<file path="config.mk">
export PLATFORM = asap7
export DESIGN_NAME = hazard_stall_controller_flat
export DESIGN_NICKNAME = d
export VERILOG_FILES = /design/src/rtl/hazard_stall_controller_if.sv /design/src/rtl/hazard_stall_controller.sv /design/src/flat_wrapper.sv
export SDC_FILE = /design/constraint.sdc
export NUM_CORES = 1
export LEC_CHECK = 0
export BUFFER_PORTS_ARGS = -buffer_cell BUFx2_ASAP7_75t_R
export CAP_MARGIN = 5
export CORE_MARGIN = 1.2
export CORE_UTILIZATION = 30
export CORNER = WC
export CTS_BUF_LIST = BUFx8_ASAP7_75t_R BUFx16f_ASAP7_75t_R
export DETAILED_ROUTE_END_ITERATION = 16
export PLACE_DENSITY = 0.5
export SKIP_LAST_GASP = 1
export SLEW_MARGIN = 15
export SYNTH_ARGS = -nofsm -noshare
export SYNTH_HDL_FRONTEND = slang
export SYNTH_SLANG_ARGS = --single-unit
</file>
<file path="constraint.sdc">
# times in ps, capacitances in fF
create_clock -name clk -period 630 [get_ports clk]
set_input_delay 31.5 -clock clk [delete_from_list [all_inputs] [get_ports clk]]
set_output_delay 31.5 -clock clk [all_outputs]
set_load 3 [all_outputs]
</file>
<file path="src/rtl/hazard_stall_controller_if.sv">
// Bundle between the decode/execute stages and the hazard stall controller.
// The pipeline side drives the hazard sources; the controller drives the front-end enables.
interface hazard_stall_controller_if #(
  parameter int CNT_W = 16
);
  logic [3:0]       id_rn;
  logic [3:0]       id_rm;
  logic [3:0]       id_rd;
  logic             id_use_rn;
  logic             id_use_rm;
  logic             id_use_rd;
  logic [3:0]       ex_rd;
  logic             ex_rf_enable;
  logic             ex_load;
  logic             branch_taken;
  logic             mem_busy;
  logic             nop_signal;
  logic             pc_le;
  logic             ifid_le;
  logic             ifid_flush;
  logic [CNT_W-1:0] stall_count;

  modport master (
    output id_rn, id_rm, id_rd, id_use_rn, id_use_rm, id_use_rd,
    output ex_rd, ex_rf_enable, ex_load, branch_taken, mem_busy,
    input  nop_signal, pc_le, ifid_le, ifid_flush, stall_count
  );

  modport slave (
    input  id_rn, id_rm, id_rd, id_use_rn, id_use_rm, id_use_rd,
    input  ex_rd, ex_rf_enable, ex_load, branch_taken, mem_busy,
    output nop_signal, pc_le, ifid_le, ifid_flush, stall_count
  );
endinterface

</file>
<file path="src/rtl/hazard_stall_controller.sv">
// Load-use / memory-busy stall sequencer and IF/ID flush control for the pipeline front end.
// Outputs react in the same cycle a hazard reaches ID; a saturating counter tallies bubbles.
module hazard_stall_controller #(
  parameter int LOAD_LATENCY = 1,
  parameter int CNT_W        = 16
) (
  input  logic                      clk,
  input  logic                      reset,
  hazard_stall_controller_if.slave  bus
);

  typedef enum logic [1:0] {
    RUN        = 2'd0,
    LOAD_STALL = 2'd1,
    MEM_WAIT   = 2'd2
  } state_t;

  localparam logic [3:0] LAT_M1 = 4'(LOAD_LATENCY - 1);

  state_t           state_reg, state_next;
  state_t           ret_state_reg, ret_state_next;
  logic [3:0]       cnt_reg, cnt_next;
  logic [CNT_W-1:0] stall_count_reg, stall_count_next;

  logic [3:0] src_reg [3];
  logic [2:0] src_use;
  logic [2:0] src_hit;
  logic       hazard;
  logic       stall;
  logic       flush;

  assign src_reg[0] = bus.id_rn;
  assign src_reg[1] = bus.id_rm;
  assign src_reg[2] = bus.id_rd;
  assign src_use    = {bus.id_use_rd, bus.id_use_rm, bus.id_use_rn};

  // r15 reads the PC, never a loaded value, so it is excluded operand by operand.
  for (genvar gi = 0; gi < 3; gi++) begin : g_opnd
    assign src_hit[gi] = src_use[gi] && (src_reg[gi] != 4'hF) && (src_reg[gi] == bus.ex_rd);
  end

  assign hazard = bus.ex_load && bus.ex_rf_enable && (|src_hit);

  always_comb begin
    state_next     = state_reg;
    ret_state_next = ret_state_reg;
    cnt_next       = cnt_reg;
    stall          = 1'b0;
    flush          = 1'b0;
    case (state_reg)
      RUN: begin
        if (bus.mem_busy) begin
          stall          = 1'b1;
          ret_state_next = RUN;
          state_next     = MEM_WAIT;
        end else if (hazard) begin
          stall = 1'b1;
          if (LOAD_LATENCY > 1) begin
            cnt_next   = LAT_M1;
            state_next = LOAD_STALL;
          end
        end else if (bus.branch_taken) begin
          flush = 1'b1;
        end
      end
      LOAD_STALL: begin
        // The branch in ID is deliberately ignored; it re-resolves once RUN resumes.
        stall = 1'b1;
        if (bus.mem_busy) begin
          ret_state_next = LOAD_STALL;
          state_next     = MEM_WAIT;
        end else begin
          cnt_next = cnt_reg - 4'd1;
          if (cnt_reg == 4'd1) begin
            state_next = RUN;
          end
        end
      end
      MEM_WAIT: begin
        // The release cycle still bubbles; cnt is untouched so load stalls are not lost.
        stall = 1'b1;
        if (!bus.mem_busy) begin
          state_next = ret_state_reg;
        end
      end
      default: begin
        stall      = 1'b1;
        state_next = RUN;
      end
    endcase
    if (reset) begin
      stall = 1'b1;
      flush = 1'b0;
    end
  end

  always_comb begin
    stall_count_next = stall_count_reg;
    if (stall && (stall_count_reg != {CNT_W{1'b1}})) begin
      stall_count_next = stall_count_reg + 1'b1;
    end
  end

  always_ff @(posedge clk) begin
    if (reset) begin
      state_reg       <= RUN;
      ret_state_reg   <= RUN;
      cnt_reg         <= 4'd0;
      stall_count_reg <= '0;
    end else begin
      state_reg       <= state_next;
      ret_state_reg   <= ret_state_next;
      cnt_reg         <= cnt_next;
      stall_count_reg <= stall_count_next;
    end
  end

  assign bus.nop_signal  = stall;
  assign bus.pc_le       = !stall;
  assign bus.ifid_le     = !stall;
  assign bus.ifid_flush  = flush && !stall;
  assign bus.stall_count = stall_count_reg;

endmodule

</file>
<file path="src/flat_wrapper.sv">
// flat-port wrapper written by rule: the top's interface ports become plain ports
module hazard_stall_controller_flat 
#(
  parameter int LOAD_LATENCY = 1,
  parameter int CNT_W        = 16
)
  (clk, reset, bus_id_rn, bus_id_rm, bus_id_rd, bus_id_use_rn, bus_id_use_rm, bus_id_use_rd, bus_ex_rd, bus_ex_rf_enable, bus_ex_load, bus_branch_taken, bus_mem_busy, bus_nop_signal, bus_pc_le, bus_ifid_le, bus_ifid_flush, bus_stall_count);
  hazard_stall_controller_if #(.CNT_W(CNT_W)) bus_i ();
  input  logic clk;
  input  logic reset;
  input wire logic [$bits(bus_i.id_rn)-1:0] bus_id_rn;
  input wire logic [$bits(bus_i.id_rm)-1:0] bus_id_rm;
  input wire logic [$bits(bus_i.id_rd)-1:0] bus_id_rd;
  input wire logic [$bits(bus_i.id_use_rn)-1:0] bus_id_use_rn;
  input wire logic [$bits(bus_i.id_use_rm)-1:0] bus_id_use_rm;
  input wire logic [$bits(bus_i.id_use_rd)-1:0] bus_id_use_rd;
  input wire logic [$bits(bus_i.ex_rd)-1:0] bus_ex_rd;
  input wire logic [$bits(bus_i.ex_rf_enable)-1:0] bus_ex_rf_enable;
  input wire logic [$bits(bus_i.ex_load)-1:0] bus_ex_load;
  input wire logic [$bits(bus_i.branch_taken)-1:0] bus_branch_taken;
  input wire logic [$bits(bus_i.mem_busy)-1:0] bus_mem_busy;
  output wire logic [$bits(bus_i.nop_signal)-1:0] bus_nop_signal;
  output wire logic [$bits(bus_i.pc_le)-1:0] bus_pc_le;
  output wire logic [$bits(bus_i.ifid_le)-1:0] bus_ifid_le;
  output wire logic [$bits(bus_i.ifid_flush)-1:0] bus_ifid_flush;
  output wire logic [$bits(bus_i.stall_count)-1:0] bus_stall_count;
  assign bus_i.id_rn = bus_id_rn;
  assign bus_i.id_rm = bus_id_rm;
  assign bus_i.id_rd = bus_id_rd;
  assign bus_i.id_use_rn = bus_id_use_rn;
  assign bus_i.id_use_rm = bus_id_use_rm;
  assign bus_i.id_use_rd = bus_id_use_rd;
  assign bus_i.ex_rd = bus_ex_rd;
  assign bus_i.ex_rf_enable = bus_ex_rf_enable;
  assign bus_i.ex_load = bus_ex_load;
  assign bus_i.branch_taken = bus_branch_taken;
  assign bus_i.mem_busy = bus_mem_busy;
  assign bus_nop_signal = bus_i.nop_signal;
  assign bus_pc_le = bus_i.pc_le;
  assign bus_ifid_le = bus_i.ifid_le;
  assign bus_ifid_flush = bus_i.ifid_flush;
  assign bus_stall_count = bus_i.stall_count;
  hazard_stall_controller #(.LOAD_LATENCY(LOAD_LATENCY), .CNT_W(CNT_W)) u_core (.clk(clk), .reset(reset), .bus(bus_i));
endmodule
</file>
==> results by group, run 1 <==
Layout
  – # diodes: 0
  – Reg area: 6.71 um2
  – Max FFs per register: 16
  – Syn-to-layout area delta: 20.5%
  – Filler cells: 380
  – Nets: 235
  – Final Cell Area: 26.3 um2
  – Area of the multi-input gates: 12.8 um2
  – Share of layout cells above drive strength 1: 47.4%

Job
  – Max_cap viols: 0

Timing
  – Worst Skew: 2.69 ps
  – Minimum clock period after layout: 526 ps
  – Fmax achieved: 1900 MHz
  – RSZ-0062 raised after global routing: false
  – Fin. Hold Viols: 0
  – Final number of setup-violating endpoints: 0
  – Slew Limit Fails: 0
  – Min Hold Slack: 18.3 ps
  – Worst setup margin: 104 ps
  – Worst Max-Slew Pin Slew: 248 ps
  – Max_slew headroom: 22.5%
  – Fin crit share: 83.6%
  – Fin Setup TNS: 0 ps

Clock tree
  – Maximum clock path buffer count: 2
  – H-tree levels: 1
  – Clk pin slew, worst setup/hold paths: 25 ps
  – Total CTS buffers: 3
  – Root Buffer Master: BUFx8
  – Worst skew pair latency: 64 ps
  – Post-CTS sizing: 0
  – Clock Sinks: 23
  – CTS tree: done

Placed design
  – Port Buf Inserts: 44
  – GPL Wtd Cong: 0.497
  – Placed Area: 25.7 um2
  – Dpl hpwl: 350 um
  – Post-place setup slack: 104 ps

Detailed routing
  – DRT iter0 DRCs: 50
  – Drt drc: 0
  – First-pass detailed-route iteration total: 4
  – Antenna Nets Post-Route: 0
  – DR vias: 1527
  – Vias per std cell: 5.63
  – Drt wl/cell: 1.58 um
  – Final wirelength: 427 um

Synth
  – Distinct cells, synth: 33
  – Register area share after synthesis: 30.7%
  – Synthesis-stage register bit count: 23
  – Async SR Flop Fraction: 0%
  – Synthesized net count: 195
  – Synthesized area: 21.9 um2
  – Syn Inst Count: 170
  – Top_reg_cell synth: DFFHQNx1
  – Avg Cell Area, Syn: 0.129 um2
  – Synth Warn #: 1

Hold path
  – Worst Hold Class: in2reg
  – Hold Path Stages: 3

Setup path
  – Startpoint Class: flop
  – Req. time, crit path: 678 ps
  – CP arrival: 574 ps
  – CP Class: reg2reg
  – Highest net fanout along the worst path: 17
  – Worst reg2reg path depth: 6
  – Crit. End Element: flop

Status
  – Run status: completed

Floorplan
  – Num rows: 31
  – Die Ht: 10.9 um
  – Die footprint: 120 um2
  – DIE WIDTH: 10.9 um
  – CORE AREA: 71.0 um2
  – Ports: 45
  – Initial Utilization: 30.8%

Global route
  – Final global-route overflow total: 0
  – Total track usage: 4.46%
  – Largest net degree at the start of global routing: 20
  – Vias in the first global route: 1556
  – Global-route wire length before repair: 711 um

Power
  – PwrDens: 2760 nW/um2
  – Total power: 72.7 uW
  – Worst vdd ir: 1.15 mV
  – Leakage power: 323 nW
[routing by layer]
layer	wire length (um)	vias up	track usage, %
M1	-	653	-
M2	181	789	9.69
M3	189	66	8.26
M4	38	19	2.31
M5	19	0	1.54
M6	0	0	0
M7	0	-	0
[cells in the final DEF, fill, tap and decap left out, types with 7 or more instances in the layout]
master | Yosys | final
AO21x1 | 10 | 10
INVx1 | 22 | 22
NOR2x1 | 10 | 10
XNOR2x2 | 11 | 11
OA211x2 | 9 | 9
NAND2x1 | 8 | 8
BUFx2 | 4 | 47
AND3x1 | 7 | 7
DFFHQNx1 | 23 | 23
[final timing paths]
kind / from / end / slack (ps)
min: reset / u_core.ret_state_reg[0] / 18
max: u_core.bus.stall_count[5] / u_core.bus.stall_count[12] / 104
max reg2reg: u_core.bus.stall_count[5] / u_core.bus.stall_count[12] / 104
min reg2reg: u_core.bus.stall_count[5] / u_core.bus.stall_count[5] / 96
[final cells by class]
class                           count  share of cell area (%)
Inverter                           23                    3.88
Sequential cell                    23                    25.5
Multi-Input combinational cell    112                    48.6
Timing Repair Buffer               47                    13.0
Clock inverter                      1                   0.221
Tap cell                           62                    6.87
Clock buffer                        3                    1.99
[through the flow]
step | std cells | utilization, %
finish | 271 | 37.1
global route | 271 | 37.1
CTS | 271 | 37.1
detailed placement | 266 | 36.2
global placement | 266 | 36.2
floorplan | 170 | -
[critical path, cell delays in order, from the launching register on]
cell      delay, ps
DFFHQNx1        103
OR5x2           116
NOR3x2           35
AO32x1           52
AOI21x1          76
NAND2x2          67
OA211x2          56
[kinds of logic (layout without fill, tap and decap cells)]
family	after synthesis	in the layout	synth area share, %
compound gates	42	42	23.7
xor+xnor	12	12	8.87
buf+inv	35	74	10.8
flops	23	23	30.7
simple gates	58	58	26.0
[where the power goes]
part | leakage, nW | internal [mW] | switching (mW)
sequential | 58.6 | 0.0349 | 0.000811
clock | 10.6 | 0.0130 | 0.0107
combinational | 253 | 0.00651 | 0.00642
[Yosys cell counts, types with 3 or more instances]
library cell	count	area, um2
AOI21x1	6	0.700
AND2x2	6	0.525
OA211x2	9	1.05
OR4x1	3	0.306
AO21x1	10	0.875
OA21x2	6	0.612
BUFx2	4	0.292
NAND2x1	8	0.700
AND3x1	7	0.612
AND4x1	6	0.612
OR3x1	5	0.437
AO31x2	3	0.700
NOR2x1	10	0.875
XNOR2x2	11	1.76
DFFHQNx1	23	6.71
OR2x2	5	0.437
OAI21x1	3	0.350
INVx1	22	0.962
BUFx6f	6	0.875
[what timing repair did]
item                                   CTS  global route
hold buffers                             1             0
setup endpoints to repair                0             0
endpoints found under the hold margin    2             0
setup buffers                            0             0
Power figures use the tool's default switching activity.
==> inputs of run 2 (changes only) <==
Settings changed: PLACE_DENSITY 0.5 to 0.51.
Clock period 630 ps to 440 ps, I/O delays scaled along.
==> results by group, run 2 (synthesis results as in run 1) <==
Floorplan
  – Num rows: 31
  – Die footprint: 120 um2
  – Initial Utilization: 30.8%
  – DIE WIDTH: 10.9 um
  – Die Ht: 10.9 um
  – CORE AREA: 71.0 um2
  – Ports: 45

Layout
  – Syn-to-layout area delta: 26.1%
  – Most common cell after layout, fill and taps aside: BUFx2
  – # diodes: 0
  – Max FFs per register: 16
  – Share of layout cells above drive strength 1: 50.2%
  – Most frequent cells in the layout: BUFx2 (57), DFFHQNx1 (23), INVx1 (22)
  – Filler cells: 378
  – Nets: 247

Power
  – Leakage power: 349 nW
  – Worst vdd ir: 1.08 mV
  – PwrDens: 4280 nW/um2

Clock tree
  – Maximum clock path buffer count: 2
  – Root Buffer Master: BUFx8
  – Total CTS buffers: 3
  – CTS tree: done
  – Clock Sinks: 23
  – Worst skew pair latency: 65 ps
  – H-tree levels: 1
  – Clk pin slew, worst setup/hold paths: 26 ps

Timing
  – Worst setup margin: 18.2 ps
  – Min Hold Slack: 7.15 ps
  – Fmax achieved: 2370 MHz
  – Minimum clock period after layout: 422 ps
  – Fin. Hold Viols: 0
  – Worst Skew: 3.58 ps
  – Slew Limit Fails: 0
  – Max_slew headroom: 68.8%
  – Fin crit share: 95.9%
  – Final number of setup-violating endpoints: 0
  – Worst Max-Slew Pin Slew: 99.9 ps
  – RSZ-0062 raised after global routing: false

Detailed routing
  – Antenna Nets Post-Route: 0
  – Drt drc: 0
  – DR vias: 1586
  – Vias per std cell: 5.60
  – Drt wl/cell: 1.53 um
  – DRT iter0 DRCs: 27
  – First-pass detailed-route iteration total: 3
  – Final wirelength: 432 um

Setup path
  – Max incr delay on CP: 102 ps
  – Startpoint Class: flop
  – Number of buffers and inverters on the critical path: 1
  – Slowest-stage cell, CP: OR5x2
  – Worst path cell trace: OR5x2 -> NOR3x2 -> AO32x1 -> AOI21x1 -> BUFx6f -> NAND2x2 -> OA211x2
  – Req. time, crit path: 487 ps
  – Crit. End Element: flop
  – CP arrival: 469 ps
  – Highest net fanout along the worst path: 10
  – Delay-heaviest family, CP: simple AND/OR/NAND/NOR gates
  – CP Class: reg2reg

Global route
  – Global-route wire length before repair: 723 um
  – Gr busiest metal: M2
  – M2 Use GR: 9.61%
  – Final global-route overflow total: 0
  – Largest net degree at the start of global routing: 20
  – M3 Use GR: 8.75%
  – Total track usage: 4.53%
  – M4 Resource Use GR: 2.08%
  – Vias in the first global route: 1624

Placed design
  – Port Buf Inserts: 44
  – Post-place setup slack: 14.4 ps
  – Dpl hpwl: 362 um
  – GPL Wtd Cong: 0.535

Status
  – Run status: completed

Hold path
  – Worst Hold Class: in2reg

Job
  – Max_cap viols: 0
==> run 2: metal layers <==
metal / routed length [um] / up-vias
M1: - / 678
M2: 176 / 803
M3: 189 / 85
M4: 46 / 20
M5: 19 / 0
M6: 0 / 0
M7: 0 / -
==> run 2: through the flow <==
| step | power, mW | setup TNS [ps] | cells | utilization [%] | area [um2] |
|---|---|---|---|---|---|
| finish | 0.118 | 0 | 283 | 38.8 | 27.6 |
| global route | 0.122 | 0 | 283 | 38.8 | 27.6 |
| CTS | 0.119 | 0 | 283 | 38.8 | 27.5 |
| detailed placement | 0.0731 | 0 | 278 | 37.5 | 26.6 |
| global placement | 0.0731 | 0 | 278 | 37.5 | 26.6 |
| floorplan | 0.0661 | -288 | 170 | - | 21.9 |
==> run 2: worst reg2reg max path: stages (launching register included) <==
cell and delay (ps):
DFFHQNx1 84, OR5x2 102, NOR3x2 26, AO32x1 47
AOI21x1 24, BUFx6f 41, NAND2x2 35, OA211x2 47
==> run 2: where the power goes <==
| part | switching [mW] | total (mW) | leakage [nW] | internal, mW |
|---|---|---|---|---|
| registers | 0.000522 | 0.0505 | 58.6 | 0.0499 |
| clock network | 0.0163 | 0.0465 | 17.0 | 0.0302 |
| logic | 0.0101 | 0.0208 | 274 | 0.0104 |
==> run 2: final timing paths <==
| check | from | end | slack, ps | cells after the start |
|---|---|---|---|---|
| worst min register to register | u_core.ret_state_reg[0] | u_core.ret_state_reg[0] | 97 | 2 |
| worst max-delay path | u_core.bus.stall_count[6] | u_core.bus.stall_count[12] | 18 | 7 |
| worst min-delay path | reset | u_core.ret_state_reg[0] | 7 | 3 |
| worst max register to register | u_core.bus.stall_count[6] | u_core.bus.stall_count[12] | 18 | 7 |
==> run 2: what timing repair did <==
item / 4_1_cts / 5_1_grt
resized for setup: 0 / 1
hold buffers: 1 / 0
endpoints found under the hold margin: 3 / 0
endpoints found under the setup margin: 0 / 2
setup buffers: 0 / 0
==> run 2: area by class of cell <==
class | count | area (um2) | area share (%)
repair buffers | 59 | 4.39 | 15.9
inverters | 23 | 1.02 | 3.70
well taps | 62 | 1.81 | 6.56
multi-input cells | 112 | 12.8 | 46.4
clock buffers | 4 | 0.846 | 3.07
flip-flops and latches | 23 | 6.71 | 24.3
==> inputs of run 3 (changes only) <==
Settings changed: CELL_PAD_IN_SITES_DETAIL_PLACEMENT set to 1, CELL_PAD_IN_SITES_GLOBAL_PLACEMENT set to 2, PLACE_DENSITY 0.51 to 0.75.
==> results by group, run 3 (synthesis results as in run 1) <==
Hold path
  – Worst Hold Class: in2reg

Clock tree
  – Clock Sinks: 23
  – Total CTS buffers: 3
  – H-tree levels: 1
  – Root Buffer Master: BUFx8
  – Maximum clock path buffer count: 2
  – Worst skew pair latency: 65 ps
  – CTS tree: done
  – Clk pin slew, worst setup/hold paths: 26 ps

Floorplan
  – Die Ht: 10.9 um
  – CORE AREA: 71.0 um2
  – Num rows: 31
  – Initial Utilization: 30.8%
  – DIE WIDTH: 10.9 um
  – Ports: 45
  – Die footprint: 120 um2

Layout
  – Final Cell Area: 27.3 um2
  – Most common cell after layout, fill and taps aside: BUFx2
  – Nets: 247
  – Filler cells: 459
  – Share of layout cells above drive strength 1: 50.2%
  – Most frequent cells in the layout: BUFx2 (57), DFFHQNx1 (23), INVx1 (22)
  – Syn-to-layout area delta: 24.9%
  – Area of the multi-input gates: 12.8 um2
  – Reg area: 6.71 um2
  – Post-route insts no fill: 283
  – Max FFs per register: 16
  – # diodes: 0

Global route
  – Largest net degree at the start of global routing: 20
  – Total track usage: 4.73%
  – Vias in the first global route: 1646
  – Global-route wire length before repair: 747 um
  – Final global-route overflow total: 0

Detailed routing
  – First-pass detailed-route iteration total: 2
  – Vias per std cell: 5.65
  – Drt drc: 0
  – Drt wl/cell: 1.58 um
  – Final wirelength: 447 um
  – DR vias: 1600
  – Antenna Nets Post-Route: 0
  – DRT iter0 DRCs: 11

Setup path
  – CP Class: reg2reg
  – Crit. End Element: flop
  – Highest net fanout along the worst path: 10
  – CP arrival: 486 ps
  – Req. time, crit path: 500 ps
  – Startpoint Class: flop

Placed design
  – Dpl hpwl: 378 um
  – Port Buf Inserts: 44
  – GPL Wtd Cong: 0.524
  – Dpl cells: 277
  – Placed Area: 26.6 um2

Job
  – Max_cap viols: 0

Timing
  – Fin crit share: 96.7%
  – Slew Limit Fails: 0
  – Fin Setup TNS: 0 ps
  – Worst Skew: 3.29 ps
  – Final number of setup-violating endpoints: 0
  – Fmax achieved: 2350 MHz
  – Worst Max-Slew Pin Slew: 96.8 ps
  – RSZ-0062 raised after global routing: false
  – Minimum clock period after layout: 426 ps
  – Max_slew headroom: 69.8%
  – Fin. Hold Viols: 0

Power
  – Leakage power: 343 nW
  – PwrDens: 3870 nW/um2
  – Total power: 106 uW
  – Worst vdd ir: 1.08 mV

Status
  – Run status: completed
-- run 3: cell count changes in the layout (fill, tap and decap cells not counted), sizes merged --
cell	before	now
INV	23	24
BUF	63	62
-- run 3: area by class of cell --
cell class                      instances  share of cell area, %
Multi-Input combinational cell        112                   46.8
Sequential cell                        23                   24.6
Timing Repair Buffer                   59                   16.1
Tap cell                               62                   6.62
Inverter                               23                   3.74
Clock buffer                            3                   1.92
Clock inverter                          1                  0.214
-- run 3: per-stage QoR --
| step | hold WS [ps] | utilization, % | setup WS [ps] |
|---|---|---|---|
| global placement | 59.6 | 37.4 | 8.89 |
| detailed placement | 58.6 | 37.4 | 4.91 |
| CTS | 9.61 | 38.3 | 0.832 |
| floorplan | 13.3 | - | -29.2 |
| finish | 8.92 | 38.5 | 14.3 |
| global route | 11.5 | 38.5 | 0.504 |
-- run 3: final timing paths --
check / from / slack, ps / end / depth (start not counted)
worst min register to register: u_core.ret_state_reg[0] / 98 / u_core.ret_state_reg[0] / 2
worst max-delay path: u_core.bus.stall_count[8] / 14 / u_core.bus.stall_count[2] / 7
worst min-delay path: reset / 9 / u_core.ret_state_reg[0] / 3
worst max register to register: u_core.bus.stall_count[8] / 14 / u_core.bus.stall_count[2] / 7
-- run 3: metal layers --
layer / global-route usage (%) / wire (um) / up-vias
M2: 10.3 / 186 / 833
M4: 2.48 / 47 / 21
M6: 0 / 0 / 0
M1: - / - / 677
M5: 1.47 / 13 / 0
M7: 0 / 0 / -
M3: 8.85 / 199 / 69
-- run 3: power breakdown --
part	switching (mW)	internal, mW	leakage, nW
combinational	0.0101	0.0104	274
clock	0.0156	0.0187	10.6
sequential	0.000531	0.0500	58.6
total	0.0262	0.0791	343
-- run 3: repair_timing --
action                                  CTS  global route
hold endpoints to repair                  3             0
hold buffers                              1             0
setup buffers                             0             1
gates resized for setup                   0             1
endpoints found under the setup margin    0             3
-- run 3: worst max-delay path, cell delays in order (launching register included) --
cell and delay, ps:
DFFHQNx1 86, OR5x2 100, NOR3x2 26, AO32x1 48, AOI21x1 24, BUFx3 48, AO21x1 38, OA211x2 52
